--- src/rtl/uart_tx_arbiter.sv ---
// uart_tx_arbiter
//   Shares one UART transmit channel between N byte-stream requesters.
//   Round-robin arbitration; the owner keeps the channel for one packet,
//   ending at its last-flagged byte or after MAX_BURST bytes. Each grant
//   can be prefixed with a channel-ID header byte (HEADER_BASE | index).
//
// Ports
//   clk           system clock
//   reset         synchronous, active-high reset
//   req_valid     [N]    per-requester byte available
//   req_data      [8N]   per-requester byte, requester i on [8i+7:8i]
//   req_last      [N]    marks the byte on req_data as end of packet
//   req_ready     [N]    per-requester accept (valid & ready = transfer)
//   grant         [N]    one-hot current owner, zero when idle
//   busy                 high whenever a grant is active
//   uart_tx_data  [8]    byte to the uart wrapper (registered)
//   uart_tx_wr           single-cycle write strobe (registered)
//   uart_tx_flag         1 = uart transmitter idle
module uart_tx_arbiter #(
    parameter int         N           = 4,
    parameter bit         HEADER_EN   = 1'b1,
    parameter logic [7:0] HEADER_BASE = 8'hF0,
    parameter int         MAX_BURST   = 16
) (
    input  logic           clk,
    input  logic           reset,
    input  logic [N-1:0]   req_valid,
    input  logic [8*N-1:0] req_data,
    input  logic [N-1:0]   req_last,
    output logic [N-1:0]   req_ready,
    output logic [N-1:0]   grant,
    output logic           busy,
    output logic [7:0]     uart_tx_data,
    output logic           uart_tx_wr,
    input  logic           uart_tx_flag
);

    localparam int IDX_W = (N > 1) ? $clog2(N) : 1;

    typedef enum logic [1:0] {
        IDLE    = 2'd0,
        DATA    = 2'd1,
        WAIT_LO = 2'd2,
        WAIT_HI = 2'd3
    } state_t;

    state_t           state_q;
    logic [N-1:0]     grant_q;
    logic [IDX_W-1:0] owner_q;
    logic [IDX_W-1:0] last_idx_q;
    logic [7:0]       burst_q;
    logic             last_q;
    logic             hdr_q;
    logic [7:0]       tx_data_q;
    logic             tx_wr_q;

    logic [IDX_W-1:0] sel_idx_d;
    logic             any_valid;
    logic             owner_valid;
    logic             owner_last;
    logic [7:0]       owner_data;

    // Round-robin pick: scan last_idx+1 .. last_idx+N (mod N). The loop
    // runs from the farthest candidate down so the nearest valid one wins.
    always_comb begin
        sel_idx_d = last_idx_q;
        for (int k = N; k >= 1; k--) begin
            if (req_valid[(int'(last_idx_q) + k) % N]) begin
                sel_idx_d = IDX_W'((int'(last_idx_q) + k) % N);
            end
        end
    end

    assign any_valid   = |req_valid;
    assign owner_valid = req_valid[owner_q];
    assign owner_last  = req_last[owner_q];
    assign owner_data  = req_data[8*owner_q +: 8];

    always_ff @(posedge clk) begin
        if (reset) begin
            state_q    <= IDLE;
            grant_q    <= '0;
            owner_q    <= '0;
            last_idx_q <= IDX_W'(N - 1);
            burst_q    <= '0;
            last_q     <= 1'b0;
            hdr_q      <= 1'b0;
            tx_data_q  <= 8'h00;
            tx_wr_q    <= 1'b0;
        end else begin
            // Write strobe is a one-cycle pulse unless re-armed below.
            tx_wr_q <= 1'b0;
            case (state_q)
                IDLE: begin
                    if (any_valid && uart_tx_flag) begin
                        owner_q <= sel_idx_d;
                        grant_q <= {{(N-1){1'b0}}, 1'b1} << sel_idx_d;
                        burst_q <= '0;
                        last_q  <= 1'b0;
                        if (HEADER_EN) begin
                            tx_data_q <= HEADER_BASE | 8'(sel_idx_d);
                            tx_wr_q   <= 1'b1;
                            hdr_q     <= 1'b1;
                            state_q   <= WAIT_LO;
                        end else begin
                            state_q <= DATA;
                        end
                    end
                end
                DATA: begin
                    // A stalled owner keeps the grant; nobody preempts it.
                    if (owner_valid) begin
                        tx_data_q <= owner_data;
                        tx_wr_q   <= 1'b1;
                        burst_q   <= burst_q + 8'd1;
                        last_q    <= owner_last;
                        state_q   <= WAIT_LO;
                    end
                end
                WAIT_LO: begin
                    // The strobe cycle lands here too, which absorbs the
                    // wrapper's one-cycle lag before tx_flag drops.
                    if (!uart_tx_flag) begin
                        state_q <= WAIT_HI;
                    end
                end
                WAIT_HI: begin
                    if (uart_tx_flag) begin
                        if (hdr_q) begin
                            hdr_q   <= 1'b0;
                            state_q <= DATA;
                        end else if (last_q || (burst_q == 8'(MAX_BURST))) begin
                            last_idx_q <= owner_q;
                            grant_q    <= '0;
                            state_q    <= IDLE;
                        end else begin
                            state_q <= DATA;
                        end
                    end
                end
                default: state_q <= IDLE;
            endcase
        end
    end

    assign grant        = grant_q;
    assign busy         = (state_q != IDLE);
    assign req_ready    = (state_q == DATA) ? grant_q : '0;
    assign uart_tx_data = tx_data_q;
    assign uart_tx_wr   = tx_wr_q;

endmodule

--- config.mk ---
export PLATFORM = ihp-sg13g2
export DESIGN_NAME = uart_tx_arbiter
export DESIGN_NICKNAME = d
export VERILOG_FILES = /design/src/rtl/uart_tx_arbiter.sv
export SDC_FILE = /design/constraint.sdc
export NUM_CORES = 1
export LEC_CHECK = 0
export CAP_MARGIN = 20
export CORE_MARGIN = 24
export CORE_UTILIZATION = 30
export CTS_BUF_LIST = sg13g2_buf_16
export DETAILED_ROUTE_END_ITERATION = 10
export DONT_BUFFER_PORTS = 1
export GPL_ROUTABILITY_DRIVEN = 0
export SYNTH_ARGS = -nofsm -noshare
export SYNTH_HDL_FRONTEND = slang
export SYNTH_SLANG_ARGS = --single-unit
--- constraint.sdc ---
create_clock -name clk -period 2.4 [get_ports clk]
set_input_delay 0.24 -clock clk [delete_from_list [all_inputs] [get_ports clk]]
set_output_delay 0.24 -clock clk [all_outputs]
set_load 0.05 [all_outputs]
==> results of run 1 <==
[state kept, by name (all words and copies together) (netlist names)]
name	cells
hdr_q	1
burst_q	8
uart_tx_wr	1
grant	4
uart_tx_data	8
last_idx_q	2
owner_q	2
state_q	2
last_q	1
[worst register-to-register path, delay by kind of cell, from the launching register on]
family / cells / stage delay [ps]
AND/OR/NAND/NOR: 3 / 560
AO/OA/AOI/OAI: 2 / 210
flip-flops: 1 / 250
buffers and inverters: 2 / 320
[through the flow]
stage	power (uW)	setup WS (ps)	hold WS (ps)
2_1_floorplan	822	1150	293
6_report	1560	930	136
5_1_grt	1610	802	132
3_3_place_gp	834	981	308
3_5_place_dp	836	927	310
4_1_cts	1580	916	138
[final cells by class]
type,count,area share [%]
clock buffer,9,10.7
clock inverter,3,0.428
inverter,6,0.855
multi-input combinational,145,43.6
sequential,29,37.2
tie,29,5.51
timing repair buffer,9,1.71
[layout by cell type (no fill, tap or decap)]
master,n
dfrbpq_1,29
tiehi,29
nor2_1,21
a21oi_1,21
nand2_1,19
nor3_1,12
mux4_1,10
inv_1,9
buf_16,9
buf_1,9
and2_1,8
nand2b_1,7
nand3_1,6
or2_1,5
nand4_1,5
o21ai_1,5
or3_1,4
nor2b_1,4
a221oi_1,4
nand3b_1,3
xnor2_1,3
nor4_2,2
mux2_1,2
nor2b_2,1
or4_1,1
a21o_1,1
and3_1,1
[power breakdown]
part | internal [uW] | switching (uW) | total [uW]
combinational | 50.1 | 57.6 | 108
sequential | 681 | 41.0 | 722
clock | 547 | 187 | 734
total | 1280 | 285 | 1560
[per-layer routing]
metal,global-route usage (%),vias to the layer above
Metal2,9.21,640
Metal1,-,759
Metal5,0,-
Metal3,7.80,12
Metal4,0,0
[worst paths after layout]
check / from / to / slack, ps / cells after the start
worst max-delay path: state_q[1] / uart_tx_data[0] / 930 / 7
worst min-delay path: reset / grant[0] / 140 / 1
worst max register to register: state_q[1] / uart_tx_data[0] / 930 / 7
worst min register to register: burst_q[7] / burst_q[7] / 320 / 2
[kinds of logic after synthesis]
family | Yosys count
DFF | 29
xor gates and xnor gates | 3
buffers and inverters | 15
other | 1
and+or+nand+nor | 99
AOI/OAI and AO/OA | 31
muxes | 12
==> reports/qor.csv, run 1 <==
metric,value,unit
post_cts_resized,0,
status,"complete, no violations",
synth_cell_types,29,
postCtsSetupBuffers,0,
n_fill_cell,645,
synth_most_common_cell,dfrbpq_1,
worstSetupEndpointType,register,
cts-root-buf,buf_16,
synth_cells,190,
dr.first_iter.drc_count,75,
crit_slowest_cell,or2_1,
multiInputGateArea,0.00167,mm^2
clk_path_buf_depth,2,
antenna_found_initial,0,
route.metal4.wl,44,um
hpwlAfterDp,5440,um
dp_cells,218,
synth_mux_area_share,12.9,%
nets,272,
synth_top_area_share,43.9,%
finalHoldViolations,0,
n_tap_cell,0,
setup_viol,0,
hp-class,in2reg,
final_cells,230,
tns,0,ps
dominantRegCellSynth,dfrbpq_1,
drv_fanout,0,
ant_nets,0,
num_rows,26,
slew_headroom,82.5,%
netlist_top_cells_area,"dfrbpq_1, mux4_1, a21oi_1",
clk_pin_slew,20,ps
start_util,31.7,%
yosys-top-cells-count,"dfrbpq_1, a21oi_1, nor2_1",
regArea,0.00142,mm^2
rsz0062_at_grt,false,
grt_max_degree,26,
synthSimpleGateAreaFrac,27.8,%
syn_area_per_cell,17.0,um^2
crit_chain,or2_1 > or3_1 > and2_1 > buf_1 > buf_1 > a21oi_1 > a221oi_1,
htreeDepth,3,
cp.arrival,1490,ps
maxCapViolCount,0,
final_core_util,37.5,%
insertion_delay,160,ps
crit_path_frequent_cell,buf_1,
die_x,152,um
grt_pass1_vias,1534,
grt_pass1_wl,10500,um
cts.sinks,29,
wire_per_inst,30.0,um
placed_cell_area,0.00339,mm^2
power_leakage,0.417,uW
hold_buffers,0,
fin_crit,1470,ps
drive_gt1_share,5.22,%
synth_xor_area_share,1.35,%
gr-usage-all-layers,4.22,%
critPathRequiredTime,2420,ps
ys_ff_latch,29,
worst_slew_pin_slew,440,ps
finClkSkew,3.51,ps
cpPeakStageDelay,280,ps
core,0.0102,mm^2
path_class,reg2reg,
routed_wl,6890,um
drc_errors,0,
pin_count,61,
synth_compound_area_share,9.48,%
wl_metal2,3150,um
peakVddDrop,0.00562,V
synth_largest_area_cell,dfrbpq_1,
netlist_area,0.00324,mm^2
path_buf_inv,2,
dr.pass1.iters,4,
ys.warnings.count,1,
cts_tree,built,
top_layer,Metal4,
die_h,152,um
critPathMaxFanout,8,
cp-start-kind,register,
synth_comb_area_leader,simple AND/OR/NAND/NOR gates,
port_buffers,0,
synth-seq-area-share,43.9,%
vias,1411,
cp_top_family,simple AND/OR/NAND/NOR gates,
slew_violations,0,
cts_made_buffers,9,
diodes,0,
max_freq,0.680,GHz
wl_metal3,3700,um
pwr_density_cell,409,mW/mm^2
via_per_inst,6.13,
overflow,0,
dieArea,0.0231,mm^2
finalInstanceArea,0.00382,mm^2
syn2layout_area_growth,18.1,%
fin_crit_sh,61.2,%
No activity file was read; power rests on OpenSTA's default activity.
==> inputs of run 2 (changes only) <==
Clock period 2.4 ns to 1.2 ns, I/O delays scaled along.
==> reports/qor.csv, run 2 (synthesis gave the netlist of run 1 again) <==
metric,value,unit,change
path_class,reg2reg,,
cts.sinks,29,,unchanged
clk_pin_slew,20,ps,about the same
grt_pass1_vias,1591,,+3.7%
slew_headroom,86.4,%,+4.0 points
die_x,152,um,unchanged
drive_gt1_share,10.0,%,+4.8 points
worst_slew_pin_slew,341,ps,-99.2 ps
clk_path_buf_depth,2,,unchanged
diodes,0,,unchanged
dr.first_iter.drc_count,58,,-23%
nets,288,,+5.9%
vias,1451,,+2.8%
via_per_inst,5.83,,-5.0%
final.setup.worst_slack,84.5,ps,-846 ps
start_util,31.7,%,unchanged
cp_top_family,multiplexers,,
drv_fanout,0,,unchanged
finClkSkew,1.16,ps,-2.35 ps
dp_slack,57.7,ps,-869 ps
hpwlAfterDp,5700,um,+4.8%
holdWs,17.2,ps,-119 ps
ant_nets,0,,unchanged
pin_count,61,,unchanged
cts_made_buffers,9,,unchanged
crit_chain,buf_1 > mux4_1 > nor2b_1 > a21oi_1 > nor2_1,,
routed_wl,7030,um,+2.1%
tns,0,ps,unchanged
n_fill_cell,634,,-1.7%
antenna_found_initial,0,,unchanged
die_h,152,um,unchanged
hold_buffers,0,,unchanged
dieArea,0.0231,mm^2,unchanged
grt_max_degree,26,,unchanged
crit_slowest_cell,mux4_1,,
n_tap_cell,0,,unchanged
pwr_density_cell,795,mW/mm^2,+94%
finalHoldViolations,0,,unchanged
core,0.0102,mm^2,unchanged
critPathRequiredTime,1240,ps,-1180 ps
power_leakage,0.408,uW,-2.1%
cp-start-kind,register,,
cts-root-buf,buf_16,,
fin_crit_sh,93.0,%,+32 points
syn2layout_area_growth,23.6,%,
status,"complete, no violations",,
drc_errors,0,,unchanged
overflow,0,,unchanged
dr.pass1.iters,4,,unchanged
mostFrequentLayoutCell,tiehi,,
regArea,0.00142,mm^2,+0.25%
grt_pass1_wl,10900,um,+3.4%
rsz0062_at_grt,false,,
cts_tree,built,,
num_rows,26,,unchanged
setup_viol,0,,unchanged
hp-class,in2reg,,
cp.arrival,1160,ps,-330 ps
peakVddDrop,0.00983,V,+75%
critPathMaxFanout,7,,-1
final_cell_mix,"tiehi, dfrbpq_1, a21oi_1, buf_1, nor2_1",,
multiInputGateArea,0.00169,mm^2,+1.2%
maxCapViolCount,0,,unchanged
max_freq,0.896,GHz,+32%
worstSetupEndpointType,register,,
wire_per_inst,28.2,um,-5.7%
insertion_delay,160,ps,about the same
gr-usage-all-layers,4.33,%,+0.10 points
slew_violations,0,,unchanged
port_buffers,0,,unchanged
cpPeakStageDelay,310,ps,+30 ps
fin_crit,1120,ps,-354 ps
htreeDepth,3,,unchanged
path_buf_inv,1,,-1
-- run 2: cell count changes in the layout (fill, tap and decap cells not counted), moves of 2 or more --
| cell | before | now |
|---|---|---|
| buf_2 | 0 | 3 |
| dfrbpq_2 | 0 | 2 |
| inv_1 | 9 | 12 |
| buf_1 | 9 | 21 |
| and2_2 | 0 | 4 |
| and2_1 | 8 | 4 |
| dfrbpq_1 | 29 | 27 |
-- run 2: path summary, 6_finish.rpt --
kind	slack, ps	start	end	depth (start not counted)
worst max-delay path	80	owner_q[0]	last_q	5
worst min-delay path	20	reset	grant[3]	1
worst max register to register	80	owner_q[0]	last_q	5
worst min register to register	300	grant[3]	grant[3]	2
-- run 2: area by class of cell --
class                   count  area share (%)
flip-flops and latches     29            35.6
clock inverters             6           0.817
repair buffers             25            5.08
inverters                   6           0.817
multi-input cells         145            42.2
clock buffers               9            10.2
tie cells                  29            5.27
-- run 2: metal layers --
metal	vias to the layer above	routed length, um	global-route usage, %
Metal1	797	-	-
Metal2	650	3270	9.62
Metal3	4	3750	7.84
Metal4	0	9	0
Metal5	-	0	0
-- run 2: power by group --
part / internal (uW) / switching (uW)
clock network: 1100 / 385
logic: 120 / 141
registers: 1360 / 65.0
total: 2590 / 591
-- run 2: repair_timing --
item	4_1_cts	5_1_grt
setup endpoints to repair	0	11
gates resized for setup	0	7
setup buffers	0	1
-- run 2: through the flow --
step | util [%] | total power [uW] | instance area [um^2] | std cells
floorplan | - | 1650 | 3440 | 218
global placement | 34.6 | 1690 | 3530 | 233
detailed placement | 34.6 | 1700 | 3530 | 233
CTS | 38.9 | 3210 | 3970 | 248
global route | 39.2 | 3290 | 4000 | 249
finish | 39.2 | 3180 | 4000 | 249
==> inputs of run 3 (changes only) <==
Settings changed: ABC_AREA set to 1, ABC_CLOCK_PERIOD_IN_PS set to 1200.
==> reports/qor.csv, run 3 <==
metric,value,unit,change
status,"complete, no violations",,
max_freq,0.885,GHz,-1.3%
p_sw,739,uW,+25%
final_cell_mix,"nand2_1, inv_1, buf_1",,
power_leakage,0.463,uW,+14%
ys_ff_latch,29,,unchanged
finalHoldViolations,0,,unchanged
antenna_found_initial,0,,unchanged
cpPeakStageDelay,210,ps,-100 ps
wire_per_inst,23.0,um,-19%
crit_chain,inv_4 > nand2_2 > nand3_1 > and2_2 > nand2_2 > inv_4 > nor2_2 > buf_1 > nor3_2 > nand2_1 > nor2b_1,,
ant_nets,0,,unchanged
swShare,21.8,%,+3.2 points
n_fill_cell,758,,+20%
intPower,2640,uW,+2.3%
crit_slowest_cell,dfrbpq_2,,
insertion_delay,160,ps,about the same
synth_top_area_share,39.4,%,-4.5 points
clkPwrFrac,43.4,%,-3.4 points
overflow,0,,unchanged
yosys-top-cells-count,"nand2_1, inv_1, dfrbpq_1",,
routed_wl,8200,um,+17%
seqPwrFrac,44.6,%,-0.4 points
dieArea,0.0248,mm^2,+7.8%
pwr_density_cell,748,mW/mm^2,-5.9%
rsz0062_at_grt,true,,
critPathMaxFanout,7,,unchanged
dr.pass1.iters,4,,unchanged
ys.warnings.count,1,,unchanged
nets,399,,+39%
fin_crit,1130,ps,+15.1 ps
path_class,reg2reg,,
grt_pass1_vias,1935,,+22%
wl_metal3,3600,um,-4.1%
port_buffers,0,,unchanged
n_tap_cell,0,,unchanged
gr-usage-all-layers,4.65,%,+0.32 points
fin_crit_sh,94.2,%,+1.3 points
via_per_inst,5.38,,-7.8%
drc_errors,0,,unchanged
final_core_util,39.1,%,-0.18 points
slew_headroom,89.1,%,+2.7 points
num_rows,28,,+7.7%
worst_slew_pin_slew,273,ps,-67.8 ps
synth_largest_area_cell,dfrbpq_1,,
drive_gt1_share,14.0,%,+4.0 points
hp-class,in2reg,,
cts-root-buf,buf_16,,
htreeDepth,3,,unchanged
holdWs,17.2,ps,+0.0421 ps
hpwlAfterDp,6730,um,+18%
dominantRegCellSynth,dfrbpq_1,,
syn2layout_area_growth,25.5,%,
mostFrequentLayoutCell,nand2_1,,
finClkSkew,1.78,ps,+0.621 ps
cts_made_buffers,9,,unchanged
syn_area_per_cell,12.5,um^2,-26%
cp.arrival,1170,ps,about the same
p_comb_share,11.9,%,+3.7 points
grt_max_degree,14,,-46%
synth_cells,288,,+52%
wl_metal2,4440,um,+36%
synth_most_common_cell,nand2_1,,
peakVddDrop,0.0144,V,+46%
r2r_setup_slack,70,ps,-20 ps
die_h,158,um,+3.8%
die_x,158,um,+3.8%
pin_count,61,,unchanged
setup_viol,0,,unchanged
diodes,0,,unchanged
netlist_top_cells_area,"dfrbpq_1, nand2_1, a21oi_1",,
netlist_area,0.00361,mm^2,+11%
maxCapViolCount,0,,unchanged
slew_violations,0,,unchanged
synth_cell_types,26,,-10%
worstSetupEndpointType,register,,
start_util,31.1,%,-0.62 points
clk_path_buf_depth,2,,unchanged
clk_pin_slew,20,ps,about the same
drv_fanout,0,,unchanged
synth-seq-area-share,39.4,%,-4.5 points
core,0.0116,mm^2,+14%
tns,0,ps,unchanged
grt_pass1_wl,12400,um,+14%
vias,1919,,+32%
critPathRequiredTime,1240,ps,about the same
cp-start-kind,register,,
dr.first_iter.drc_count,128,,+120%
cts_tree,built,,
route.metal4.wl,160,um,+1700%
cts.sinks,29,,unchanged
[run 3: layout make-up]
class | instances | area [um^2] | area share [%]
Sequential cell | 29 | 1430 | 31.5
Inverter | 37 | 223 | 4.93
Clock buffer | 9 | 408 | 9.03
Tie cell | 29 | 210 | 4.65
Clock inverter | 3 | 16.3 | 0.361
Multi-Input combinational cell | 211 | 1890 | 41.7
Timing Repair Buffer | 39 | 354 | 7.82
[run 3: cell families after synthesis]
logic type / Yosys count / share of synthesized area (%)
other: 1 / 0.201
buffers and inverters: 47 / 9.46
xor gates and xnor gates: 3 / 1.21
AOI/OAI and AO/OA: 61 / 16.4
and+or+nand+nor: 147 / 33.4
DFF: 29 / 39.4
[run 3: worst max-delay path: cells and delay by family (launching register included)]
family                 cells  cell delay (ps)
buffers and inverters      3              170
flip-flops                 1              210
AND/OR/NAND/NOR            8              630
[run 3: power by group through the flow]
stage | clock (uW) | combinational (uW) | sequential, uW
3_5_place_dp | 0 | 371 | 1520
3_3_place_gp | 0 | 366 | 1520
4_1_cts | 1490 | 375 | 1510
6_report | 1470 | 404 | 1510
2_1_floorplan | 0 | 282 | 1510
5_1_grt | 1540 | 454 | 1520
[run 3: worst paths after layout]
check                                  end  cells past startpoint        from
worst max-delay path            burst_q[5]                     11  owner_q[0]
worst max register to register  burst_q[5]                     11  owner_q[0]
worst min-delay path                last_q                      1       reset
worst min register to register      last_q                      2      last_q
[run 3: what timing repair did]
item	4_1_cts	5_1_grt
pin swaps	0	6
setup endpoints to repair	4	24
setup buffers	0	5
hold buffers	0	0
gates resized for setup	2	24
[run 3: routing by layer]
layer | global-route usage (%) | share of wire (%) | up-vias
Metal5 | 0 | 0 | -
Metal1 | - | - | 1062
Metal2 | 11.6 | 54 | 826
Metal4 | 0 | 2.0 | 0
Metal3 | 7.43 | 44 | 31
[run 3: metrics by stage]
stage	power (uW)	std cells	cell area, um^2	worst slack (ps)
after global placement	1880	340	3970	66.9
final	3380	357	4520	69.5
after global routing	3520	357	4520	-33.0
after CTS	3370	352	4400	27.3
after floorplan	1800	316	3810	149
after detailed placement	1890	340	3970	-4.06
